==> config.mk <==
export PLATFORM = ihp-sg13g2
export DESIGN_NAME = conv_result_writer
export DESIGN_NICKNAME = d
export VERILOG_FILES = /design/src/rtl/conv_pkg.sv /design/src/rtl/result_skid_buf.sv /design/src/rtl/conv_result_writer.sv
export SDC_FILE = /design/constraint.sdc
export NUM_CORES = 1
export LEC_CHECK = 0
export BUFFER_PORTS_ARGS = -buffer_cell sg13g2_buf_4
export CORE_MARGIN = 20
export CORE_UTILIZATION = 40
export CTS_CLUSTER_DIAMETER = 150
export CTS_CLUSTER_SIZE = 4
export DETAILED_ROUTE_END_ITERATION = 7
export MAX_ROUTING_LAYER = Metal4
export SYNTH_ARGS = -nofsm -noshare
export SYNTH_HDL_FRONTEND = slang
export SYNTH_HIERARCHICAL = 1
export SYNTH_SLANG_ARGS = --single-unit
==> constraint.sdc <==
create_clock -name clk -period 2.3 [get_ports clk]
set_clock_uncertainty 0.2 [all_clocks]
set_input_delay 0.345 -clock clk [delete_from_list [all_inputs] [get_ports clk]]
set_output_delay 0.345 -clock clk [all_outputs]
set_load 0.01 [all_outputs]
==> src/rtl/conv_pkg.sv <==
// ============================================================================
// Module      : conv_pkg
// Description : Shared definitions for the convolution result writer:
//               default data/address widths, layer-memory select codes and
//               the writer state enumeration.
// Revision    : 1.0 - initial release
// ============================================================================
`default_nettype none

package conv_pkg;

    // 4-bit signed integer part plus 16-bit fraction
    localparam int DATAW = 20;
    // 64x64 image, row-major {y[5:0], x[5:0]}
    localparam int ADDRW = 12;

    localparam logic [2:0] CSEL_NONE = 3'b000;
    localparam logic [2:0] CSEL_L0K0 = 3'b001;
    localparam logic [2:0] CSEL_L0K1 = 3'b010;

    typedef enum logic [1:0] {
        ST_IDLE   = 2'd0,
        ST_WR_K0  = 2'd1,
        ST_WR_K1  = 2'd2,
        ST_FINISH = 2'd3
    } wr_state_t;

endpackage

`default_nettype wire

==> src/rtl/result_skid_buf.sv <==
// ============================================================================
// Module      : result_skid_buf
// Description : One-entry pending buffer for a kernel-0/kernel-1 result pair.
//               A push into a full buffer drops the new pair and sets a
//               sticky overflow flag that only reset clears.
// Revision    : 1.0 - initial release
// ============================================================================
`default_nettype none

module result_skid_buf #(
    parameter int DATAW = 20
) (
    input  logic             clk,
    input  logic             reset,
    input  logic             push,
    input  logic             pop,
    input  logic [DATAW-1:0] din_k0,
    input  logic [DATAW-1:0] din_k1,
    output logic             valid,
    output logic [DATAW-1:0] dout_k0,
    output logic [DATAW-1:0] dout_k1,
    output logic             overflow
);

    // Hold one pair; a push while occupied (even while draining) is dropped
    always_ff @(posedge clk) begin
        if (!reset) begin
            valid    <= 1'b0;
            overflow <= 1'b0;
            dout_k0  <= '0;
            dout_k1  <= '0;
        end else begin
            if (pop) begin
                valid <= 1'b0;
            end
            if (push) begin
                if (valid) begin
                    overflow <= 1'b1;
                end else begin
                    valid   <= 1'b1;
                    dout_k0 <= din_k0;
                    dout_k1 <= din_k1;
                end
            end
        end
    end

endmodule

`default_nettype wire

==> src/rtl/conv_result_writer.sv <==
// ============================================================================
// Module      : conv_result_writer
// Description : Writes each kernel-0/kernel-1 convolution result pair into
//               layer-0 memory as two consecutive write cycles at the current
//               pixel address, with a one-entry pending buffer for strobes
//               that arrive while a pair is still being written.
//               Build option: WRITER_RELU_EN applies ReLU at the write port
//               (negative values are written as zero).
// Revision    : 1.0 - initial release
// ============================================================================
`default_nettype none

module conv_result_writer #(
    parameter int DATAW = conv_pkg::DATAW,
    parameter int ADDRW = conv_pkg::ADDRW
) (
    input  logic             clk,
    input  logic             reset,
    input  logic             en,
    input  logic             done,
    input  logic [DATAW-1:0] resultK0,
    input  logic [DATAW-1:0] resultK1,
    output logic             ready,
    output logic             cwr,
    output logic [2:0]       csel,
    output logic [ADDRW-1:0] caddr_wr,
    output logic [DATAW-1:0] cdata_wr,
    output logic             frame_done,
    output logic             overflow
);

    import conv_pkg::*;

    wr_state_t        state, state_nxt;
    logic [ADDRW-1:0] pix_cnt;
    logic [DATAW-1:0] cur_k0, cur_k1;
    logic [DATAW-1:0] pend_k0, pend_k1;
    logic [DATAW-1:0] wr_data;
    logic             pend_valid;
    logic             sampled;
    logic             last_pix;
    logic             take_new;
    logic             pop;
    logic             push;

    assign sampled  = done && en;
    assign last_pix = (pix_cnt == {ADDRW{1'b1}});
    // Any strobe not loaded straight into the write registers goes to the buffer
    assign push     = sampled && !take_new;
    assign ready    = !pend_valid;

    result_skid_buf #(
        .DATAW (DATAW)
    ) u_skid (
        .clk      (clk),
        .reset    (reset),
        .push     (push),
        .pop      (pop),
        .din_k0   (resultK0),
        .din_k1   (resultK1),
        .valid    (pend_valid),
        .dout_k0  (pend_k0),
        .dout_k1  (pend_k1),
        .overflow (overflow)
    );

    // State register, pixel counter and the pair currently being written
    always_ff @(posedge clk) begin
        if (!reset) begin
            state   <= ST_IDLE;
            pix_cnt <= '0;
            cur_k0  <= '0;
            cur_k1  <= '0;
        end else begin
            state <= state_nxt;
            if (state == ST_WR_K1) begin
                pix_cnt <= pix_cnt + ADDRW'(1);
            end
            if (take_new) begin
                cur_k0 <= resultK0;
                cur_k1 <= resultK1;
            end else if (pop) begin
                cur_k0 <= pend_k0;
                cur_k1 <= pend_k1;
            end
        end
    end

    // Next-state selection; a buffered pair has priority over a fresh strobe,
    // and a fresh strobe with an empty buffer is written back-to-back
    always_comb begin
        state_nxt = state;
        take_new  = 1'b0;
        pop       = 1'b0;
        case (state)
            ST_IDLE: begin
                if (sampled) begin
                    take_new  = 1'b1;
                    state_nxt = ST_WR_K0;
                end
            end
            ST_WR_K0: begin
                state_nxt = ST_WR_K1;
            end
            ST_WR_K1: begin
                if (last_pix) begin
                    state_nxt = ST_FINISH;
                end else if (pend_valid) begin
                    pop       = 1'b1;
                    state_nxt = ST_WR_K0;
                end else if (sampled) begin
                    take_new  = 1'b1;
                    state_nxt = ST_WR_K0;
                end else begin
                    state_nxt = ST_IDLE;
                end
            end
            ST_FINISH: begin
                if (pend_valid) begin
                    pop       = 1'b1;
                    state_nxt = ST_WR_K0;
                end else if (sampled) begin
                    take_new  = 1'b1;
                    state_nxt = ST_WR_K0;
                end else begin
                    state_nxt = ST_IDLE;
                end
            end
            default: begin
                state_nxt = ST_IDLE;
            end
        endcase
    end

    // Write-port data, optionally clamped to zero for negative values
    always_comb begin
        wr_data = (state == ST_WR_K0) ? cur_k0 : cur_k1;
`ifdef WRITER_RELU_EN
        if (wr_data[DATAW-1]) begin
            wr_data = '0;
        end
`endif
    end

    // Memory-port outputs decoded from the current state
    always_comb begin
        cwr        = 1'b0;
        csel       = CSEL_NONE;
        caddr_wr   = '0;
        cdata_wr   = '0;
        frame_done = 1'b0;
        case (state)
            ST_WR_K0: begin
                cwr      = 1'b1;
                csel     = CSEL_L0K0;
                caddr_wr = pix_cnt;
                cdata_wr = wr_data;
            end
            ST_WR_K1: begin
                cwr      = 1'b1;
                csel     = CSEL_L0K1;
                caddr_wr = pix_cnt;
                cdata_wr = wr_data;
            end
            ST_FINISH: begin
                frame_done = 1'b1;
            end
            default: begin
                cwr = 1'b0;
            end
        endcase
    end

endmodule

`default_nettype wire

* Word-level counts from Yosys, hierarchy flattened *
Cells that the tools add are included.

word-level totals
  bits in registers = 96
  input port bits = 44
  output and inout port bits = 39
  logic and storage cells = 49

operators by class
  add/subtract/negate cells = 1
  equality and inequality tests = 5
  mux-type cells = 25
  bitwise gates (word level) = 1
  reduce and logical (&&, ||, !) cells = 9

operators by type and width
  operator               count
  $mux 20                6
  $add 12x1->12 const B  1
  $eq 12x12->1 const B   1
  $mux 1                 12
  $mux 12                1
  $pmux 2 s4             1
  $eq 2x2->1 const B     2
  $mux 2                 2
  $pmux 2 s2             1
  $reduce_and 2->1       2
  $pmux 1 s3             1
  $eq 2x1->1 const B     1
  $logic_and 1x1->1      2
  $logic_not 1->1        2
  $logic_not 2->1        1
  $ne 2x2->1 const B     1
  $pmux 1 s2             1
  $reduce_bool 2->1      1
  $reduce_or 2->1        1
  $not 1->1              1

* Longest topological paths before layout *
Gate-level depths: netlist of the first run.

  depth in word-level cells = 8
  depth in mapped cells = 9
  gate-level depth less buffers = 6

* Modules after synthesis *
Netlist of the first run, hierarchy kept.

modules (own cells, without submodules)
  module              times used  cells an instance  area each (um^2)  seq. area each (um^2)
  conv_result_writer  1           369                5,624.2           2,645.4
  result_skid_buf     1           184                3,879.2           2,057.5

* Least setup slack after synthesis of the first run *
Ideal clock, no wire load.

  path type = reg2reg
  start point = reg pix_cnt[3]
  end point = reg u_skid.dout_k0[0]
  setup time = 0.122 ns
  arrival time = 1.338 ns
  data required time = 1.978 ns
  setup slack = 0.641 ns
  cell stages (with the launch flop) = 10
  buffers on the path = 3
  clock period less this slack = 1.659 ns
  path through = dfrbpq_1 -> nand4_1 -> or4_1 -> buf_4 -> nor2b_1 -> nor3_1 -> nor2b_2 -> buf_8 -> buf_16 -> mux2_1

between the ends
  word-level cells in the longest chain between the ends = 6

ends and longest elaborated chain
  item                               line                       source
  start: declaration                 conv_result_writer.sv:35   logic [ADDRW-1:0] pix_cnt;
  start signal: assignment           conv_result_writer.sv:77   pix_cnt <= pix_cnt + ADDRW'(1);
  $eq 12x12->1                       conv_result_writer.sv:47   assign last_pix = (pix_cnt == {ADDRW{1'b1}});
  $mux 1                             conv_result_writer.sv:106  if (last_pix) begin
  $pmux 1 s3                         conv_result_writer.sv:95   case (state)
  $logic_not 1->1                    conv_result_writer.sv:49   assign push = sampled && !take_new;
  $logic_and 1x1->1                  conv_result_writer.sv:49
  net push                           conv_result_writer.sv:44   logic push;
  $reduce_and 2->1 (no source line)  n/a
  end signal: assignment             result_skid_buf.sv:41      dout_k0 <= din_k0;
  end: declaration                   result_skid_buf.sv:20      output logic [DATAW-1:0] dout_k0,

The timed path passes the listed nets, and every way through them passes these cells.
A chain may end at the register's enable or synchronous reset.

* Worst setup path after layout of the first run *
  start point = reg state[1]
  end point = out caddr_wr[5]

between the ends
  word-level cells in the longest chain between the ends = 3
  elaborated cells between the ends (all ways) = 4
  classes of those cells = eq/ne: 2; mux: 1; reduce/logical: 1

ends and longest elaborated chain
  item                                      line                       source
  start: declaration                        conv_result_writer.sv:34   wr_state_t state, state_nxt;
  start signal: assignment                  conv_result_writer.sv:75   state <= state_nxt;
  $eq 2x2->1 or $eq 2x1->1 (tied branches)  conv_result_writer.sv:152  case (state)
  $reduce_or 2->1 (no source line) (*)      n/a
  $mux 12 (*)                               conv_result_writer.sv:152
  end: declaration                          conv_result_writer.sv:26   output logic [ADDRW-1:0] caddr_wr,

Mark *: on every way between the ends. The rest lies on a longest branch, timed or not.

==> results.toml, run 1 <==
[status]
status = "finished, violations left"
violations = "fanout limit"

[finish]
utilization_pct = 51.8
fin_nets = 808
seqCellArea_um2 = 4700
syn2layout_area_growth_pct = 26.6
fin_cells = 762
fin_area_um2 = 12000
drive_gt1_share_pct = 14.3
nFillCells = 1300
antennaDiodeCount = 0
multi_input_area_um2 = 3990

[sta]
tns_ns = 0
min_period_over_period_pct = 89.0
drv_fanout = 1
slew_violations = 0
fin_crit_ns = 2.05
fin_hold_ws_ns = 0.0526
rsz0062_at_grt = "false"
fmax_mhz = 488
setup_slack_ns = 0.252
setup_viol = 0
hold_viol = 0
maxSlewHeadroom_pct = 85.2
tightest_slew_ns = 0.372

[flow_run]
drv_cap = 0

[worst_setup_path]
ff2ff_setup_slack_ns = 0.32
critical_path_class = "reg -> out"
arrival_ns = 1.50
crit_path_start_kind = "flip-flop"
end_kind = "output pin"
cp.required_ns = 1.75
worstPathMaxFanout = 8

[cts]
cts_resized = 0
clock_latency_ns = 0.30
clkSlewWorstSetupHoldPaths_ns = 0.03
htreeDepth = 4
cts-root-buf = "buf_8"
cts_setup_buffers = 0
clock-sinks = 96
cts-buffers-inserted = 17
ctsHoldBuffers = 0
cts_tree = "done"
cts_buffer_depth = 2

[placement]
placedInstanceArea_um2 = 11300
dp.cells = 745
dp_hpwl_um = 15800
numPortBuffers = 81
gp_congestion = 0.624
pre_cts_ws_ns = 0.321

[yosys]
synth-main-ff-cell = "dfrbpq_1"
synth-seq-area-share_pct = 49.5
synthTopCellsByArea = "dfrbpq_1, and2_1, mux2_1"
synth_area_um2 = 9510
ys_ff_latch = 96
yosysTopAreaCellShare_pct = 49.5
yosysWarnings = 4
synth_area_per_cell_um2 = 17.2
synth.distinct_cells = 30
synth_common_cells = "and2_1, dfrbpq_1, a22oi_1"
synth_most_common_cell = "and2_1"
syn_inst = 553
yosys.area.top_type = "dfrbpq_1"

[power_and_ir_drop]
p_comb_share_pct = 6.1
irDropWorstVdd_mv = 17.2
finalPower_mw = 4.15
swShare_pct = 15.6
internal_power_mw = 3.50
power.switching_mw = 0.649
clkPwrFrac_pct = 36.9
p_seq_share_pct = 57.1
power_density_nw_per_um2 = 345
static-leakage-power_nw = 779

[die]
dieArea_um2 = 37700
coreArea_um2 = 23200
boundaryPins = 83
start_util_pct = 40.9
tap_cells = 0
die_w_um = 194
placementRows = 40
die_y_um = 194

[drt]
firstDrtPassIters = 4
wl_per_cell_um = 25.7
vias_per_cell = 5.64
ant_nets = 0
drtIter0Drc = 278
wirelength_um = 19600
vias = 4294
drcViolationCount = 0

[grt]
grt_max_degree = 17
grt_pass1_vias = 4487
track_usage_pct = 9.97
grt_overflow = 0
grt_pass1_wl_um = 30400
antenna_found_initial = 0

[min_path]
hp-class = "in -> reg"
[cell families (layout without fill, tap and decap cells)]
group / Yosys count / after routing / share of synthesized area, %
compound gates: 146 / 146 / 15.1
other cells: 3 / 97 / 0.229
mux: 40 / 40 / 7.64
buf+inv: 73 / 188 / 8.31
xor+xnor: 11 / 11 / 1.68
flops: 96 / 96 / 49.5
simple gates: 184 / 184 / 17.5
[metal layers]
metal / GRT usage (%) / wire [µm] / vias to the layer above / part of all wire [%]
Metal5: - / 0 / - / 0
Metal1: - / - / 2277 / -
Metal3: 11.1 / 8540 / 82 / 44
Metal2: 18.0 / 10300 / 1935 / 52
Metal4: 0.467 / 792 / 0 / 4.0
[worst max-delay path, stage by stage (launching register included)]
cell and delay, ns:
dfrbpq_1 0.25, nand2b_1 0.18, inv_1 0.20, or2_1 0.19
buf_1 0.17, and2_1 0.13, buf_4 0.09
[state kept, by name (all words and copies together) (netlist names)]
signal / cells
u_skid/valid: 1
u_skid/dout_k0: 20
cur_k1: 20
state: 2
u_skid/dout_k1: 20
pix_cnt: 12
cur_k0: 20
u_skid/overflow: 1
[worst paths after layout]
kind                                                   start                             end  cells after the start
worst max register to register       pix_cnt[2]$_SDFFE_PN0P_  u_skid/dout_k0[5]$_SDFFE_PN0P_                      7
worst max-delay path                   state[1]$_SDFFE_PN0P_                     caddr_wr[5]                      6
worst min register to register  u_skid/overflow$_SDFFE_PN0P_    u_skid/overflow$_SDFFE_PN0P_                      2
worst min-delay path                             resultK1[3]          cur_k1[3]$_SDFFE_PN0P_                      3
[placed cells by master (no fill, tap or decap), types with 7 or more instances in the layout]
cell and n:
and2_1 142, dfrbpq_1 96, tiehi 96, buf_4 81
a22oi_1 60, buf_1 58, a21oi_1 44, o21ai_1 41
mux2_1 40, inv_1 24, buf_16 16, nor2b_1 8
nand3_1 7, buf_8 7
[power by group through the flow]
stage	clock [mW]	combinational [mW]	sequential, mW
global route	1.62	0.281	2.38
finish	1.53	0.252	2.37
CTS	1.56	0.251	2.37
global placement	0	0.246	2.39
detailed placement	0	0.250	2.39
floorplan	0	0.163	2.38
[area by class of cell]
class / instances / area share, %
tie: 97 / 5.85
sequential: 96 / 39.1
multi-input combinational: 381 / 33.2
inverter: 24 / 1.09
clock buffer: 17 / 6.23
timing repair buffer: 147 / 14.6
Note: power is estimated with default switching activity, not from simulation.
==> inputs of run 2 (changes only) <==
- BUFFER_PORTS_ARGS: -buffer_cell sg13g2_buf_4 -> unset
- DONT_BUFFER_PORTS: unset -> 1
==> run 2 against run 1 <==
Against the previous run:
- the flow finishes with violations (hold timing, fanout limit)
- core utilization fell by 3.0 points
- setup slack got worse by 0.12 ns
- non-clock buffer count decreased by 59
- sequential share of layout area is 2.4 points higher
- register-to-register slack worse by 0.19 ns
- global-route usage hardly changed
- total power shrank 1.0%
- wire length up 1.5%
- count of clock-buffer cells in the layout unchanged
- combinational power decreased by 16%
- cell area is 5.7% lower
- die area did not move
- critical endpoint is now cur_k1[9]$_SDFFE_PN0P_
- largest power group unchanged
==> results.toml, run 2 (synthesized netlist as in run 1, its figures left out) <==
[power_and_ir_drop]
finalPower_mw = 4.11
static-leakage-power_nw = 817
irDropWorstVdd_mv = 4.64
power_density_nw_per_um2 = 362

[cts]
cts-buffers-inserted = 17
clock_latency_ns = 0.30
cts_tree = "done"
cts_buffer_depth = 2
clock-sinks = 96
clkSlewWorstSetupHoldPaths_ns = 0.03
cts-root-buf = "buf_8"
htreeDepth = 4

[sta]
setup_slack_ns = 0.130
min_period_over_period_pct = 94.4
maxSlewHeadroom_pct = 87.3
tightest_slew_ns = 0.318
setup_viol = 0
hold_viol = 38
fmax_mhz = 461
slew_violations = 0
rsz0062_at_grt = "false"
fin_crit_ns = 2.17
tns_ns = 0
fin_hold_ws_ns = -0.0388
drv_fanout = 1

[finish]
layout_common_cells = "and2_1, dfrbpq_1, tiehi"
layout_commonest_cell = "and2_1"
syn2layout_area_growth_pct = 19.3
seqCellArea_um2 = 4700
utilization_pct = 48.8
fin_nets = 749
nFillCells = 1316
multi_input_area_um2 = 3990
drive_gt1_share_pct = 3.84

[drt]
wl_per_cell_um = 28.2
wirelength_um = 19900
ant_nets = 0
firstDrtPassIters = 4
drtIter0Drc = 263
drcViolationCount = 0
vias = 4208
vias_per_cell = 5.96

[grt]
grt_overflow = 0
antenna_found_initial = 2
grt_max_degree = 130
grt_pass1_wl_um = 30100
track_usage_pct = 9.95
grt_pass1_vias = 4271

[worst_setup_path]
crit_path_start_kind = "flip-flop"
arrival_ns = 2.15
critical_path_class = "reg -> reg"
worstPathMaxFanout = 8
cp.required_ns = 2.28
end_kind = "flip-flop"

[die]
coreArea_um2 = 23200
start_util_pct = 40.9
die_y_um = 194
dieArea_um2 = 37700
tap_cells = 0
placementRows = 40
boundaryPins = 83
die_w_um = 194

[placement]
gp_congestion = 0.619
pre_cts_ws_ns = 0.333
dp_hpwl_um = 14500
numPortBuffers = 0

[min_path]
hp-class = "in -> reg"

[status]
status = "finished, violations left"
violations = "hold timing, fanout limit"

[flow_run]
drv_cap = 0
-- run 2: cell count changes in the layout (fill, tap and decap cells not counted) --
cell	delta
buf_4	-81
dlygate4sd3_1	+39
buf_1	-16
buf_8	-3
antennanp	+3
buf_2	+2
-- run 2: worst paths after layout --
kind,startpoint,to,slack [ns],cells after the start
worst min-delay path,reset,cur_k0[1]$_SDFFE_PN0P_,-0.04,2
worst max-delay path,pix_cnt[3]$_SDFFE_PN0P_,cur_k1[9]$_SDFFE_PN0P_,0.13,9
worst min register to register,pix_cnt[11]$_SDFFE_PN0P_,pix_cnt[11]$_SDFFE_PN0P_,0.13,2
worst max register to register,pix_cnt[3]$_SDFFE_PN0P_,cur_k1[9]$_SDFFE_PN0P_,0.13,9
-- run 2: metrics by stage --
step	instance area, µm²	instances
finish	11300	706
CTS	11200	694
detailed placement	9900	642
floorplan	10200	647
global route	11300	706
global placement	9900	642
-- run 2: power breakdown --
group	switching (mW)	internal (mW)
clock	0.484	1.04
sequential	0.0295	2.34
combinational	0.104	0.107
-- run 2: area by class of cell --
class	count	share of cell area, %
antenna	3	0.144
clock buffer	17	6.61
inverter	24	1.15
multi-input combinational	381	35.2
sequential	96	41.5
tie	97	6.21
timing repair buffer	88	9.25
-- run 2: critical path: stages, from the launching register on --
cell	delay, ns
dfrbpq_1	0.23
nand4_1	0.22
or4_1	0.27
buf_2	0.14
a21oi_2	0.15
buf_2	0.15
buf_1	0.14
o21ai_1	0.09
dlygate4sd3_1	0.40
a21oi_1	0.06
-- run 2: metal layers --
layer	global-route usage [%]	vias to the layer above	wire (µm)
Metal5	-	-	0
Metal4	0.0239	0	682
Metal3	11.0	141	8470
Metal2	18.6	1901	10700
Metal1	-	2166	-
-- run 2: what timing repair did --
item / CTS / global route
setup buffers: 0 / 5
gates resized for setup: 0 / 3
hold buffers: 35 / 4
endpoints found under the hold margin: 28 / 4
endpoints found under the setup margin: 0 / 4
==> inputs of run 3 (changes only) <==
- CTS_BUF_LIST: unset -> sg13g2_buf_16
==> run 3 against run 2 <==
Against the previous run:
- the flow finishes with violations (fanout limit)
- setup slack improved by 0.20 ns
- via count decreased by 5.5%
- cell area decreased by 5.9%
- core utilization decreased by 2.9 points
- global-route usage decreased by 0.58 points
- sequential cell count unchanged
- first-iteration DRC count decreased by 9.1%
- die area unchanged
- total power decreased by 0.64%
- sequential share of layout area increased by 2.6 points
- wire length decreased by 6.7%
- largest power group unchanged
==> results.toml, run 3 (synthesized netlist as in run 1, its figures left out) <==
[cts]
htreeDepth = 4
clkSlewWorstSetupHoldPaths_ns = 0.02
cts_tree = "done"
cts_setup_buffers = 0
cts_resized = 0
ctsHoldBuffers = 0
cts_buffer_depth = 2
cts-buffers-inserted = 17
clock_latency_ns = 0.21
cts-root-buf = "buf_16"
clock-sinks = 96

[finish]
syn2layout_area_growth_pct = 12.3
layout_commonest_cell = "and2_1"
drive_gt1_share_pct = 3.64
fin_nets = 705
nFillCells = 1347
layout_common_cells = "and2_1, dfrbpq_1, tiehi"
fin_cells = 659
antennaDiodeCount = 0

[drt]
firstDrtPassIters = 5
wirelength_um = 18600
wl_per_cell_um = 28.2
drcViolationCount = 0
wl_metal3_um = 7980
vias_per_cell = 6.03
ant_nets = 0
route.metal4.wl_um = 591
drtIter0Drc = 239
vias = 3976
wl_metal2_um = 9990

[sta]
tns_ns = 0
hold_viol = 0
min_period_over_period_pct = 85.9
maxSlewHeadroom_pct = 87.1
drv_fanout = 1
setup_viol = 0
fin_crit_ns = 1.98
tightest_slew_ns = 0.324
rsz0062_at_grt = "false"
fmax_mhz = 506
slew_violations = 0

[die]
boundaryPins = 83
die_y_um = 194
dieArea_um2 = 37700
die_w_um = 194
start_util_pct = 40.9
tap_cells = 0
coreArea_um2 = 23200
placementRows = 40

[placement]
numPortBuffers = 0
gp_congestion = 0.619
dp.cells = 642
dp_hpwl_um = 14500

[power_and_ir_drop]
swShare_pct = 14.8
static-leakage-power_nw = 848
p_seq_share_pct = 58.2
power.switching_mw = 0.603
p_comb_share_pct = 3.9
internal_power_mw = 3.48
power_density_nw_per_um2 = 383
irDropWorstVdd_mv = 4.85
clkPwrFrac_pct = 37.9

[worst_setup_path]
cp-endpoint = "u_skid/dout_k1[10]$_SDFFE_PN0P_"
critical_path_class = "reg -> reg"
crit_path_start = "pix_cnt[3]$_SDFFE_PN0P_"
timing.rr.end = "u_skid/dout_k1[10]$_SDFFE_PN0P_"
worstReg2RegStart = "pix_cnt[3]$_SDFFE_PN0P_"
ff2ff_setup_slack_ns = 0.32
cp.required_ns = 2.20
worstPathMaxFanout = 8
arrival_ns = 1.87
end_kind = "flip-flop"
crit_path_start_kind = "flip-flop"
ff2ff_path_depth = 7

[grt]
grt_max_degree = 137
grt_pass1_vias = 4071
grt_overflow = 0
grt_pass1_wl_um = 28300
antenna_found_initial = 0
track_usage_pct = 9.36

[min_path]
hp-class = "in -> reg"
hold_depth = 2

[status]
status = "finished, violations left"
violations = "fanout limit"

[flow_run]
drv_cap = 0
-- run 3: cell types whose count changed in the layout (fill, tap and decap cells not counted) --
cell / before / now
buf_2: 4 / 1
buf_1: 42 / 40
antennanp: 3 / 0
dlygate4sd3_1: 39 / 0
buf_16: 16 / 17
buf_8: 4 / 3
-- run 3: per-layer routing --
layer / global-route usage (%) / up-vias / share of wire [%]
Metal1: - / 2073 / -
Metal2: 17.3 / 1794 / 54
Metal5: - / - / 0
Metal3: 10.5 / 109 / 43
Metal4: 0.0120 / 0 / 3.2
-- run 3: worst min path at each step --
stage                                to                     start  slack (ns)
4_1_cts         cur_k0[12]$_SDFFE_PN0P_              resultK0[12]        0.05
5_1_grt         cur_k0[12]$_SDFFE_PN0P_              resultK0[12]        0.06
2_1_floorplan  pix_cnt[11]$_SDFFE_PN0P_  pix_cnt[11]$_SDFFE_PN0P_        0.08
3_5_place_dp   pix_cnt[11]$_SDFFE_PN0P_  pix_cnt[11]$_SDFFE_PN0P_        0.11
6_report         cur_k1[1]$_SDFFE_PN0P_                     reset        0.04
3_3_place_gp   pix_cnt[11]$_SDFFE_PN0P_  pix_cnt[11]$_SDFFE_PN0P_        0.11
-- run 3: through the flow --
step | hold slack (ns) | instance area [µm²] | worst slack (ns) | total power [mW] | util (%)
after global routing | 0.0624 | 10700 | 0.187 | 4.19 | 45.9
final | 0.0367 | 10700 | 0.325 | 4.08 | 45.9
after global placement | 0.109 | 9900 | 0.386 | 2.54 | 42.6
after detailed placement | 0.110 | 9900 | 0.333 | 2.55 | 42.6
after CTS | 0.0483 | 10700 | 0.307 | 4.10 | 45.9
after floorplan | 0.0833 | 10200 | 0.641 | 2.54 | -
-- run 3: cell type report --
| type | count | area, µm² | share of cell area (%) |
|---|---|---|---|
| Tie cell | 97 | 704 | 6.60 |
| Multi-Input combinational cell | 381 | 3990 | 37.4 |
| Inverter | 24 | 131 | 1.22 |
| Timing Repair Buffer | 44 | 370 | 3.47 |
| Clock buffer | 17 | 771 | 7.23 |
| Sequential cell | 96 | 4700 | 44.1 |
-- run 3: power groups by stage --
stage                     sequential [mW]  combinational [mW]  clock, mW
after CTS                            2.38               0.155       1.57
after global placement               2.39               0.151          0
final                                2.38               0.158       1.55
after detailed placement             2.39               0.155          0
after floorplan                      2.38               0.163          0
after global routing                 2.38               0.178       1.63
-- run 3: worst max-delay path, stage by stage (launching register included) --
cell      delay [ns]
dfrbpq_1        0.23
nand4_1         0.21
or4_1           0.27
nor2b_1         0.09
nor3_1          0.16
nor2b_2         0.25
buf_1           0.25
mux2_1          0.20
